## config.mk

```make
export PLATFORM = asap7
export DESIGN_NAME = mbc_arbiter
export DESIGN_NICKNAME = d
export VERILOG_FILES = /design/src/rtl/mbc_arbiter.sv
export SDC_FILE = /design/constraint.sdc
export NUM_CORES = 1
export LEC_CHECK = 0
export ABC_CLOCK_PERIOD_IN_PS = 480
export BUFFER_PORTS_ARGS = -buffer_cell BUFx4_ASAP7_75t_R
export CAP_MARGIN = 30
export CORE_AREA = 2.5 2.5 15.4 15.6
export CORNER = WC
export CTS_CLUSTER_DIAMETER = 5
export CTS_CLUSTER_SIZE = 20
export DETAILED_ROUTE_END_ITERATION = 12
export DIE_AREA = 0 0 17.9 18.1
export PLACE_DENSITY = 0.82
export SYNTH_ARGS = -nofsm -noshare
export SYNTH_HDL_FRONTEND = slang
export SYNTH_SLANG_ARGS = --single-unit
```

## constraint.sdc

```tcl
# times in ps, capacitances in fF
create_clock -name clk -period 480 [get_ports clk]
set_clock_uncertainty 10 [all_clocks]
set_input_delay 24 -clock clk [delete_from_list [all_inputs] [get_ports clk]]
set_output_delay 24 -clock clk [all_outputs]
set_load 2 [all_outputs]
```

## src/rtl/mbc_arbiter.sv

```systemverilog
// mbc_arbiter: two-port round-robin arbiter sharing the memory bus controller's processor interface
// Optional feature macro: MBC_ARB_TIMEOUT_EN (BUSY watchdog, gives up after TIMEOUT cycles)
// Ports:
//   clk, reset_n                      clock, asynchronous active-low reset
//   reqN, addrN, wdataN, bN, hN, rwN  requester N (0 = instruction fetch, 1 = load/store), req held until doneN
//   gntN                              one-cycle pulse: request of port N latched
//   doneN                             one-cycle pulse: transaction of port N finished
//   err, rdata                        status and read data, valid with done (rdata held until next done)
//   busy                              a transaction is outstanding
//   mbc_address .. mbc_enable         request fields and enable towards the controller
//   mbc_mem_rdy, mbc_error_drs        controller ready / error state
//   mbc_d_read                        controller read data
module mbc_arbiter #(
    parameter int AW = 25,
    parameter int DW = 32
`ifdef MBC_ARB_TIMEOUT_EN
    ,
    parameter int TIMEOUT = 255
`endif
) (
    input  logic          clk,
    input  logic          reset_n,
    input  logic          req0,
    input  logic          req1,
    input  logic [AW-1:0] addr0,
    input  logic [AW-1:0] addr1,
    input  logic [DW-1:0] wdata0,
    input  logic [DW-1:0] wdata1,
    input  logic          b0,
    input  logic          h0,
    input  logic          b1,
    input  logic          h1,
    input  logic          rw0,
    input  logic          rw1,
    output logic          gnt0,
    output logic          gnt1,
    output logic          done0,
    output logic          done1,
    output logic          err,
    output logic [DW-1:0] rdata,
    output logic          busy,
    output logic [AW-1:0] mbc_address,
    output logic [DW-1:0] mbc_d_write,
    output logic          mbc_b,
    output logic          mbc_h,
    output logic          mbc_r_w,
    output logic          mbc_enable,
    input  logic          mbc_mem_rdy,
    input  logic          mbc_error_drs,
    input  logic [DW-1:0] mbc_d_read
);
    localparam logic [2:0] S_IDLE    = 3'd0;
    localparam logic [2:0] S_ISSUE   = 3'd1;
    localparam logic [2:0] S_BUSY    = 3'd2;
    localparam logic [2:0] S_ERR_CLR = 3'd3;
    localparam logic [2:0] S_DONE    = 3'd4;

    logic [2:0] r_state;
    logic       r_last;
    logic       r_owner;
    logic       r_err;
    logic       r_seen_low;
    logic       w_any;
    logic       w_win;
    logic       w_timeout;

    // a contested grant goes to the port that was not served last
    assign w_any = req0 | req1;
    assign w_win = (req0 & req1) ? ~r_last : req1;

    always_comb begin
        // grants are combinational, so they are gated while reset is held
        gnt0       = reset_n & (r_state == S_IDLE) & w_any & ~w_win;
        gnt1       = reset_n & (r_state == S_IDLE) & w_any & w_win;
        done0      = (r_state == S_DONE) & ~r_owner;
        done1      = (r_state == S_DONE) & r_owner;
        err        = (r_state == S_DONE) & r_err;
        busy       = r_state != S_IDLE;
        // hold off the issue while the controller is still booting
        mbc_enable = ((r_state == S_ISSUE) & mbc_mem_rdy) | (r_state == S_ERR_CLR);
    end

`ifdef MBC_ARB_TIMEOUT_EN
    localparam int CW = ($clog2(TIMEOUT + 1) > 8) ? $clog2(TIMEOUT + 1) : 8;
    logic [CW-1:0] r_cnt;
    // the count reaches TIMEOUT-1 during the TIMEOUT-th BUSY cycle
    assign w_timeout = r_cnt == CW'(TIMEOUT - 1);
    always_ff @(posedge clk or negedge reset_n) begin
        if (!reset_n)
            r_cnt <= '0;
        else if (r_state == S_ISSUE)
            r_cnt <= '0;
        else if (r_state == S_BUSY)
            r_cnt <= r_cnt + 1'b1;
    end
`else
    assign w_timeout = 1'b0;
`endif

    always_ff @(posedge clk or negedge reset_n) begin
        if (!reset_n) begin
            r_state     <= S_IDLE;
            r_last      <= 1'b1;
            r_owner     <= 1'b0;
            r_err       <= 1'b0;
            r_seen_low  <= 1'b0;
            rdata       <= '0;
            mbc_address <= '0;
            mbc_d_write <= '0;
            mbc_b       <= 1'b0;
            mbc_h       <= 1'b0;
            mbc_r_w     <= 1'b0;
        end else begin
            case (r_state)
                S_IDLE: if (w_any) begin
                    r_state     <= S_ISSUE;
                    r_owner     <= w_win;
                    r_last      <= w_win;
                    r_err       <= 1'b0;
                    mbc_address <= w_win ? addr1 : addr0;
                    mbc_d_write <= w_win ? wdata1 : wdata0;
                    mbc_b       <= w_win ? b1 : b0;
                    mbc_h       <= w_win ? h1 : h0;
                    mbc_r_w     <= w_win ? rw1 : rw0;
                end
                S_ISSUE: if (mbc_mem_rdy) begin
                    r_state    <= S_BUSY;
                    r_seen_low <= 1'b0;
                end
                S_BUSY: begin
                    // ready is only trusted once the controller has dropped it for this access
                    if (!mbc_mem_rdy)
                        r_seen_low <= 1'b1;
                    if (mbc_error_drs)
                        r_state <= S_ERR_CLR;
                    else if (mbc_mem_rdy && r_seen_low) begin
                        r_state <= S_DONE;
                        if (!mbc_r_w)
                            rdata <= mbc_d_read;
                    end else if (w_timeout) begin
                        r_state <= S_DONE;
                        r_err   <= 1'b1;
                    end
                end
                S_ERR_CLR: begin
                    r_state <= S_DONE;
                    r_err   <= 1'b1;
                end
                default: r_state <= S_IDLE;
            endcase
        end
    end
endmodule

```

==> results of run 1 <==
area by class of cell:
cell class / instances / area [um2]
repair buffers: 416 / 38.33
flip-flops and latches: 99 / 37.53
fillers: 730 / 37.15
multi-input cells: 276 / 36.90
inverters: 102 / 4.476
tie cells: 99 / 4.330
well taps: 94 / 2.741
clock buffers: 12 / 1.341
clock inverters: 4 / 0.2916
power breakdown:
group / leakage, nW / internal (mW) / switching, mW
clock network: 26.6 / 0.0417 / 0.0607
logic: 1050 / 0.373 / 0.309
registers: 270 / 0.348 / 0.0488
total: 1350 / 0.764 / 0.418
flip-flops by register name, summed over array words and instances, names as in the netlist:
register / flops
mbc_address: 25
mbc_b: 1
mbc_d_write: 32
mbc_h: 1
mbc_r_w: 1
r_err: 1
r_last: 1
r_owner: 1
r_seen_low: 1
r_state: 3
rdata: 32
stage by stage:
stage,instances,hold WS (ps),utilization (%)
after floorplan,630,-28.84,-
after global placement,941,46.00,69.66
after detailed placement,941,47.71,69.66
after CTS,1087,3.103,76.51
after global routing,1102,-1.541,77.22
final,1102,3.949,77.22
worst min path at each step:
| stage | start | to | slack [ps] | cells after the start |
|---|---|---|---|---|
| 6_report | wdata0[15] | mbc_d_write[15]$_DFFE_PN0P_ | 4 | 4 |
| 3_3_place_gp | reset_n | mbc_d_write[17]$_DFFE_PN0P_ | 46 | 1 |
| 3_5_place_dp | reset_n | mbc_d_write[19]$_DFFE_PN0P_ | 48 | 1 |
| 5_1_grt | wdata0[15] | mbc_d_write[15]$_DFFE_PN0P_ | -2 | 4 |
| 2_1_floorplan | reset_n | r_last$_DFFE_PN1P_ | -29 | 0 |
| 4_1_cts | mbc_d_read[0] | rdata[0]$_DFFE_PN0P_ | 3 | 4 |
repair_timing:
action / CTS / global route
hold buffers: 130 / 14
cloned: 0 / 0
hold endpoints to repair: 127 / 14
resized for setup: 1 / 2
setup endpoints to repair: 2 / 5
setup buffers: 0 / 1
critical path: stages (launching register included):
cell and delay (ps):
DFFASRHQNx1 121, OA211x2 85, AND2x4 53, AND3x1 36, BUFx4 42
metal layers:
layer	vias up	share of wire, %
M1	2682	-
M2	3870	29
M3	673	43
M4	150	19
M5	0	8.8
M6	0	0
M7	-	0
cell usage in the layout, fill, tap and decap left out:
cell,n
BUFx5,2
DFFASRHQNx1,99
AND2x4,1
BUFx8,3
AOI21x1,33
INVx3,4
BUFx2,150
INVx1,101
AND4x1,1
OA22x2,1
AO32x1,1
AO33x2,1
AO211x2,60
AND2x2,2
INVx2,1
BUFx6f,4
TIEHIx1,99
NAND2x1,1
OA211x2,63
OA21x2,62
OR3x1,2
AND3x1,6
AO21x1,36
NAND2x2,1
BUFx3,4
BUFx4,265
NOR2x1,4
OAI21x1,1
kinds of logic (layout without fill, tap and decap cells):
group	after synthesis	count (layout)	share of synthesized area, %
AND/OR/NAND/NOR	18	18	1.980
buffers and inverters	156	534	10.55
flip-flops	99	99	45.11
AO/OA/AOI/OAI	258	258	42.31
other	1	99	0.05258
==> results.toml, run 1 <==
[global_routing]
grt_first_pass_wirelength_um = 3997
grt_util_all_layers_pct = 9.863
m4_usage_pct = 8.003
groute.layer.m2.usage_pct = 17.70
grt_max_degree = 69
gr-max-usage-layer = "M3"
grt_util_m3_pct = 18.07
globalRouteOverflowTotal = 0
first_global_vias = 7052

[layout]
area_delta_synth_final_pct = 51.39
share_of_layout_cells_above_drive_strength_1_pct = 61.90
final_area_um2 = 125.9
layout.nets = 1161
diodes = 0

[logic_synthesis]
dominantRegCellSynth = "DFFASRHQNx1"
yosysWarnings = 1
yosysUniqueCellTypes = 22
synthesis.area_um2 = 83.19
most_area_consuming_cells_after_synthesis = "DFFASRHQNx1, AO211x2, OA211x2"
synthesis.area_per_instance_um2 = 0.1564
synth_top_area_share_pct = 45.11
share_of_flip_flops_with_an_asynchronous_set_or_reset_pct = 100.0
synth_sequential_area_ratio_pct = 45.11
synthMostInstantiatedCell = "INVx1"
synth.cells.most_frequent = "INVx1, DFFASRHQNx1, OA211x2"
yosys_register_bits = 99
netlist.top_cell.by_area = "DFFASRHQNx1"
cell_count_after_synthesis = 532

[critical_path]
ff2ff_path_depth = 4
rrSetupSlack_ps = 34
critical_path_arrival_ps = 434
crit_start = "r_state[1]$_DFFE_PN0P_"
criticalPathCategory = "flop to primary output"
path_max_fanout = 20
critical_path.reg2reg.endpoint = "rdata[16]$_DFFE_PN0P_"
timing.critical_path.from_type = "flop"
timing.critical_path.to_type = "primary output"
cp.required_ps = 446
cp_capture_point = "gnt0"
crit-reg2reg-launch = "r_state[1]$_DFFE_PN0P_"

[cts]
cts_htree_levels = 3
cts_buffers = 9
insertion_delay_ps = 98
cts_sinks = 99
ctsRootBufferMaster = "BUFx4"
clock_path_buffers = 2
tritoncts_clock_tree = "built"
clk_pin_slew_worst_paths_ps = 46

[route]
number_of_remaining_drc_errors = 0
m3_routed_length_um = 1188
detail_route.wirelength_um = 2735
avgViaCountPerCell = 6.692
routed-via-count = 7375
initialDrtViolationCount = 214
wl_per_cell_um = 2.482
m2_length_um = 787
detail-route-antenna-nets = 0
m4RoutedLength_um = 519
detailedRoute.firstPassIterationCount = 4

[timing]
timing.final.setup_violations = 0
worst_slew_margin_pct = 20.18
slew_violations = 0
final_worst_setup_slack_ps = 12.37
count_of_final_hold_check_violations = 0
layout_worst_path_cycle_share_pct = 97.42
fmax_ghz = 2.138
rsz0062_at_grt = "no"
period_needed_ps = 467.6
actual_slew_at_the_worst_max_slew_pin_ps = 255.4
timing.setup.tns_ps = 0

[die]
rows = 47
die_width_um = 17.90
die_h_um = 18.10
placeableCoreArea_um2 = 163.1
number_of_top_level_pins = 257
die_area_um2 = 324.0
initial_utilization_pct = 51.01

[job]
max_cap_violations = 0

[power]
total_power_mw = 1.183
power.static_leakage_nw = 1346
irDropWorstVdd_uv = 2755
power_density_nw_per_um2 = 9393

[outcome]
outcome = "complete, no violations"

[placement]
pre_cts_ws_ps = 50.63
gp_congestion = 0.5812
placed_cell_area_um2 = 113.6
port_buffers = 256
dp_hpwl_um = 2016

[min_path]
worstHoldPathType = "primary input to flop"
No activity file was read; power rests on OpenSTA's default activity.
==> run 2, diff against run 1 <==
--- a/config.mk
+++ b/config.mk
@@ -5,15 +5,16 @@
 export SDC_FILE = /design/constraint.sdc
 export NUM_CORES = 1
 export LEC_CHECK = 0
+export ABC_AREA = 1
 export ABC_CLOCK_PERIOD_IN_PS = 480
 export BUFFER_PORTS_ARGS = -buffer_cell BUFx4_ASAP7_75t_R
-export CAP_MARGIN = 30
-export CORE_AREA = 2.5 2.5 15.4 15.6
+export CAP_MARGIN = 10
+export CORE_AREA = 2.5 2.5 15.9 16.1
 export CORNER = WC
 export CTS_CLUSTER_DIAMETER = 5
 export CTS_CLUSTER_SIZE = 20
 export DETAILED_ROUTE_END_ITERATION = 12
-export DIE_AREA = 0 0 17.9 18.1
+export DIE_AREA = 0 0 18.4 18.6
 export PLACE_DENSITY = 0.82
 export SYNTH_ARGS = -nofsm -noshare
 export SYNTH_HDL_FRONTEND = slang
==> run 2 against run 1 <==
  * The run now ends with setup timing unresolved
  * Via count grew 14%
  * Die area is 5.6% higher
  * Count of clock-buffer cells in the layout is 2 lower
  * Clock power is 7% higher
  * Non-clock buffer count up 145
  * Critical path depth unchanged
  * First-iteration DRC count shrank 28%
  * Fmax decreased by 2.7%
  * Power grew 13%
  * Synthesized area grew 9.7%
  * Critical endpoint is now busy
==> results.toml, run 2 <==
[die]
number_of_top_level_pins = 257
placeableCoreArea_um2 = 176.5
die_area_um2 = 342.2
rows = 49
die_width_um = 18.40
initial_utilization_pct = 51.71
die_h_um = 18.60

[logic_synthesis]
cell_count_after_synthesis = 710
netlist.top_cell.by_area = "DFFASRHQNx1"
synth_comb_area_leader = "simple AND/OR/NAND/NOR gates"
dominantRegCellSynth = "DFFASRHQNx1"
yosysWarnings = 1
synth_fa_ha_area_share_pct = 0
xor_and_xnor_area_share_after_synthesis_pct = 0
synthesis.area_per_instance_um2 = 0.1285
synth_top_area_share_pct = 41.12
synthMostInstantiatedCell = "INVx1"
share_of_flip_flops_with_an_asynchronous_set_or_reset_pct = 100.0
yosys_register_bits = 99
synth.cells.most_frequent = "INVx1, OAI21x1, NAND2x1"
most_area_consuming_cells_after_synthesis = "DFFASRHQNx1, OAI21x1, NAND2x1"
synth-compound-area-share_pct = 21.12
yosys.area_share.simple_pct = 25.68
synth_sequential_area_ratio_pct = 41.12
synthesis.area_um2 = 91.26
yosysUniqueCellTypes = 21

[layout]
area_delta_synth_final_pct = 59.29
largestRegisters = "mbc_d_write: 32 flops, rdata: 32 flops, mbc_address: 25 flops"
diodes = 0
layout.cells.non_filler = 1437
fin_util_pct = 82.38
share_of_layout_cells_above_drive_strength_1_pct = 43.32
layout_commonest_cell = "BUFx2"
layout.nets = 1492
layout_common_cells = "BUFx2, BUFx4, INVx1"

[timing]
timing.final.setup_violations = 1
actual_slew_at_the_worst_max_slew_pin_ps = 258.7
worst_slew_margin_pct = 19.15
layout_worst_path_cycle_share_pct = 100.1
slew_violations = 0
period_needed_ps = 480.5
timing.setup.tns_ps = -0.5195
final_worst_setup_slack_ps = -0.5195
count_of_final_hold_check_violations = 0
rsz0062_at_grt = "no"
fmax_ghz = 2.081

[route]
m2_length_um = 879
wl_per_cell_um = 2.026
m4RoutedLength_um = 417
topRoutingLayerUsed = "M5"
detailedRoute.firstPassIterationCount = 3
avgViaCountPerCell = 5.869
number_of_remaining_drc_errors = 0
routed-via-count = 8434
m3_routed_length_um = 1363
initialDrtViolationCount = 155
detail_route.wirelength_um = 2912
detail-route-antenna-nets = 0

[placement]
dp_hpwl_um = 1939
place.detailed.instances = 1133
port_buffers = 256
pre_cts_ws_ps = 74.79
gp_congestion = 0.5559

[critical_path]
path_max_fanout = 61
timing.critical_path.to_type = "primary output"
critical_path_arrival_ps = 447
ff2ff_path_depth = 9
critical_path.reg2reg.endpoint = "mbc_d_write[13]$_DFFE_PN0P_"
rrSetupSlack_ps = 21
timing.critical_path.from_type = "flop"
cp.required_ps = 446
crit-reg2reg-launch = "r_state[0]$_DFFE_PN0P_"
criticalPathCategory = "flop to primary output"

[power]
power_density_nw_per_um2 = 9205
total_power_mw = 1.338
power.static_leakage_nw = 1465
irDropWorstVdd_uv = 4027

[cts]
ctsRootBufferMaster = "BUFx4"
clock_path_buffers = 2
cts_sinks = 99
cts_buffers = 9
tritoncts_clock_tree = "built"
cts_htree_levels = 3
insertion_delay_ps = 98
clk_pin_slew_worst_paths_ps = 49

[global_routing]
grt_first_pass_wirelength_um = 4233
first_global_vias = 7931
grt_util_all_layers_pct = 9.733
grt_max_degree = 62
globalRouteOverflowTotal = 0

[min_path]
hold_critical_path_endpoint = "mbc_address[20]$_DFFE_PN0P_"
holdPathStages = 6
holdCritStartpoint = "addr0[20]"
worstHoldPathType = "primary input to flop"

[job]
max_cap_violations = 0

[outcome]
outcome = "finished with violations"
violations_in_the_final_reports = "setup timing"
[run 2: how the worst max path moves through the flow]
stage | from | endpoint | cells after the start
floorplan | r_state[0]$_DFFE_PN0P_ | rdata[0]$_DFFE_PN0P_ | 6
global placement | r_state[2]$_DFFE_PN0P_ | mbc_address[10]$_DFFE_PN0P_ | 7
detailed placement | r_state[2]$_DFFE_PN0P_ | rdata[31]$_DFFE_PN0P_ | 5
CTS | r_last$_DFFE_PN1P_ | gnt1 | 5
global route | r_state[2]$_DFFE_PN0P_ | busy | 4
finish | r_state[0]$_DFFE_PN0P_ | busy | 4
[run 2: report_power, final]
| group | internal, mW | switching, mW |
|---|---|---|
| clock network | 0.0384 | 0.0708 |
| logic | 0.402 | 0.440 |
| registers | 0.339 | 0.0463 |
[run 2: worst max-delay path, cell delays in order, from the launching register on]
cell and delay (ps):
DFFASRHQNx1 109, AND2x4 45, NAND2x2 24, BUFx12f 55, BUFx4 75
[run 2: cell families after synthesis]
group | Yosys count
DFF | 99
buffers and inverters | 209
AOI/OAI and AO/OA | 165
and+or+nand+nor | 236
other | 1
[run 2: metrics by stage]
| step | hold WS, ps | instance area, um2 |
|---|---|---|
| 3_3_place_gp | 52.39 | 122.4 |
| 6_report | 2.144 | 145.4 |
| 5_1_grt | 0.3185 | 145.4 |
| 4_1_cts | -45.71 | 141.4 |
| 2_1_floorplan | -28.84 | 95.54 |
| 3_5_place_dp | 51.41 | 122.4 |
[run 2: metal layers]
metal	global-route usage, %	vias up
M1	-	3285
M2	18.15	4348
M3	19.04	649
M4	5.685	152
M5	5.123	0
M6	0	0
M7	0	-
[run 2: final cells by class]
cell class	count	area [um2]
Timing Repair Buffer	561	49.12
Multi-Input combinational cell	401	42.70
Sequential cell	99	37.53
Fill cell	763	31.10
Inverter	163	7.130
Tie cell	99	4.330
Tap cell	98	2.858
Clock buffer	10	1.094
Clock inverter	6	0.5978
[run 2: timing repair]
item                                    4_1_cts  5_1_grt
endpoints found under the hold margin       134       27
setup buffers                                 2       12
pin swaps                                     0        1
hold buffers                                232       41
endpoints found under the setup margin        3        3
gates cloned                                  1        0
==> run 3, diff against run 2 <==
--- a/config.mk
+++ b/config.mk
@@ -9,13 +9,13 @@
 export ABC_CLOCK_PERIOD_IN_PS = 480
 export BUFFER_PORTS_ARGS = -buffer_cell BUFx4_ASAP7_75t_R
 export CAP_MARGIN = 10
-export CORE_AREA = 2.5 2.5 15.9 16.1
+export CORE_AREA = 2.5 2.5 14.7 17.4
 export CORNER = WC
 export CTS_CLUSTER_DIAMETER = 5
 export CTS_CLUSTER_SIZE = 20
 export DETAILED_ROUTE_END_ITERATION = 12
-export DIE_AREA = 0 0 18.4 18.6
-export PLACE_DENSITY = 0.82
+export DIE_AREA = 0 0 17.2 19.9
+export PLACE_DENSITY_LB_ADDON = 0.1
 export SYNTH_ARGS = -nofsm -noshare
 export SYNTH_HDL_FRONTEND = slang
 export SYNTH_SLANG_ARGS = --single-unit
==> run 3 against run 2 <==
  * The flow finishes with violations (slew limit)
  * Core utilization shrank 0.34 points
  * Sequential power is essentially flat
  * Critical path depth grew 2
  * Worst hold slack gained 0.18 ps
  * Sequential share of layout area is essentially flat
  * Combinational power shrank 0.7%
  * Largest cell class unchanged
  * Critical path type is now flop to flop
  * Setup slack gained 11 ps
  * Register-to-register slack lost 11 ps
  * Critical endpoint is now mbc_address[3]$_DFFE_PN0P_
==> results.toml, run 3 (synthesized netlist as in run 2, its figures left out) <==
[critical_path]
timing.critical_path.from_type = "flop"
cp_capture_point = "mbc_address[3]$_DFFE_PN0P_"
rrSetupSlack_ps = 10
path_max_fanout = 73
critical_path.reg2reg.endpoint = "mbc_address[3]$_DFFE_PN0P_"
cp.required_ps = 543
crit-reg2reg-launch = "r_last$_DFFE_PN1P_"
timing.critical_path.to_type = "flop"
ff2ff_path_depth = 6
crit_start = "r_last$_DFFE_PN1P_"
critical_path_arrival_ps = 532
criticalPathCategory = "flop to flop"

[global_routing]
grt_max_degree = 74
grt_first_pass_wirelength_um = 4110
grt_util_all_layers_pct = 9.453
first_global_vias = 7846
globalRouteOverflowTotal = 0

[power]
comb_power_share_pct = 63.1
pwr-share-seq_pct = 28.9
power.static_leakage_nw = 1458
power_switching_share_pct = 41.61
irDropWorstVdd_uv = 4681
power_density_nw_per_um2 = 9140
pwr-share-clk_pct = 8.1
switchingPower_mw = 0.5526
internal-power_mw = 0.7741

[die]
rows = 54
die_area_um2 = 342.3
initial_utilization_pct = 51.51
die_width_um = 17.20
die_h_um = 19.90
placeableCoreArea_um2 = 177.1
number_of_top_level_pins = 257

[timing]
worst_slew_margin_pct = -10.99
slew_violations = 29
timing.setup.tns_ps = 0
layout_worst_path_cycle_share_pct = 97.88
fmax_ghz = 2.129
count_of_final_hold_check_violations = 0
rsz0062_at_grt = "yes"
period_needed_ps = 469.8
finalHoldWorstSlack_ps = 2.328
timing.final.setup_violations = 0
actual_slew_at_the_worst_max_slew_pin_ps = 355.2

[route]
detailedRoute.firstPassIterationCount = 4
initialDrtViolationCount = 145
detail-route-antenna-nets = 0
avgViaCountPerCell = 5.754
routed-via-count = 8245
wl_per_cell_um = 1.937
detail_route.wirelength_um = 2776
number_of_remaining_drc_errors = 0

[layout]
layout_common_cells = "BUFx2, BUFx4, INVx1"
share_of_layout_cells_above_drive_strength_1_pct = 42.79
layout.nets = 1478
layout_commonest_cell = "BUFx2"
fillCellCount = 808
area_delta_synth_final_pct = 59.24
largestRegisters = "mbc_d_write: 32 flops, rdata: 32 flops, mbc_address: 25 flops"
diodes = 0
fin_util_pct = 82.03
regArea_um2 = 37.53
area_of_the_multi_input_gates_um2 = 42.76

[min_path]
worstHoldPathType = "primary input to flop"

[cts]
ctsRootBufferMaster = "BUFx4"
clk_pin_slew_worst_paths_ps = 49
tritoncts_clock_tree = "built"
insertion_delay_ps = 97
cts_htree_levels = 3
cts_buffers = 9
cts_sinks = 99
clock_path_buffers = 2

[outcome]
outcome = "finished with violations"
violations_in_the_final_reports = "slew limit"

[job]
max_cap_violations = 0

[placement]
port_buffers = 256
gp_congestion = 0.5641
dp_hpwl_um = 1933
## run 3: cell count changes in the layout (fill, tap and decap cells not counted)
cell          change
BUFx5             -3
BUFx3             -1
CKINVDCx6p67      +2
INVx5             -1
INVx3             +2
INVx4             -2
BUFx2            -14
NOR2x1            -1
NOR2x2            +1
BUFx8             -1
BUFx6f            +3
BUFx12            +1
## run 3: how the worst min path moves through the flow
| stage | depth (start not counted) | startpoint | slack, ps | to |
|---|---|---|---|---|
| floorplan | 0 | reset_n | -29 | r_last$_DFFE_PN1P_ |
| global placement | 1 | reset_n | 49 | rdata[16]$_DFFE_PN0P_ |
| detailed placement | 1 | reset_n | 49 | rdata[12]$_DFFE_PN0P_ |
| CTS | 3 | mbc_d_read[7] | -46 | rdata[7]$_DFFE_PN0P_ |
| global route | 6 | h0 | 0.2 | mbc_h$_DFFE_PN0P_ |
| finish | 6 | addr0[6] | 2 | mbc_address[6]$_DFFE_PN0P_ |
## run 3: area by class of cell
type	instances	area share (%)
inverters	163	4.906
multi-input cells	401	29.43
tie cells	99	2.980
well taps	108	2.167
flip-flops and latches	99	25.83
clock inverters	7	0.8026
clock buffers	9	0.6321
repair buffers	547	33.26
## run 3: worst max-delay path: stages (launching register included)
cell         delay, ps
DFFASRHQNx1        113
OAI21x1             47
BUFx6f             103
NOR2x1              47
BUFx2               42
OAI21x1             18
BUFx2               29
## run 3: stage by stage
stage | instance area (um2) | power (mW) | setup slack, ps | cells
6_report | 145.3 | 1.328 | 10.19 | 1433
4_1_cts | 142.2 | 1.317 | 5.332 | 1393
2_1_floorplan | 95.54 | 0.8578 | 112.1 | 808
3_5_place_dp | 122.6 | 1.102 | 58.30 | 1140
5_1_grt | 145.3 | 1.384 | -1.986 | 1433
3_3_place_gp | 122.6 | 1.094 | 61.30 | 1140
## run 3: what timing repair did
item / 4_1_cts / 5_1_grt
endpoints found under the hold margin: 131 / 23
setup buffers: 4 / 0
cloned: 0 / 1
hold buffers: 233 / 39
gates resized for setup: 6 / 4
endpoints found under the setup margin: 3 / 3
## run 3: routing by layer
layer | routed length (um) | up-vias | part of all wire [%] | GRT usage [%]
M2 | 808 | 4295 | 29 | 16.91
M6 | 0 | 0 | 0 | 0
M5 | 248 | 4 | 8.9 | 5.121
M3 | 1328 | 541 | 48 | 18.85
M1 | - | 3257 | - | -
M7 | 0 | - | 0 | 0
M4 | 390 | 148 | 14 | 5.682
## run 3: power groups by stage
| stage | logic (mW) | clock network [mW] | registers, mW |
|---|---|---|---|
| 3_5_place_dp | 0.710 | 0 | 0.392 |
| 3_3_place_gp | 0.705 | 0 | 0.390 |
| 4_1_cts | 0.826 | 0.108 | 0.383 |
| 6_report | 0.838 | 0.107 | 0.383 |
| 2_1_floorplan | 0.474 | 0 | 0.383 |
| 5_1_grt | 0.882 | 0.113 | 0.388 |
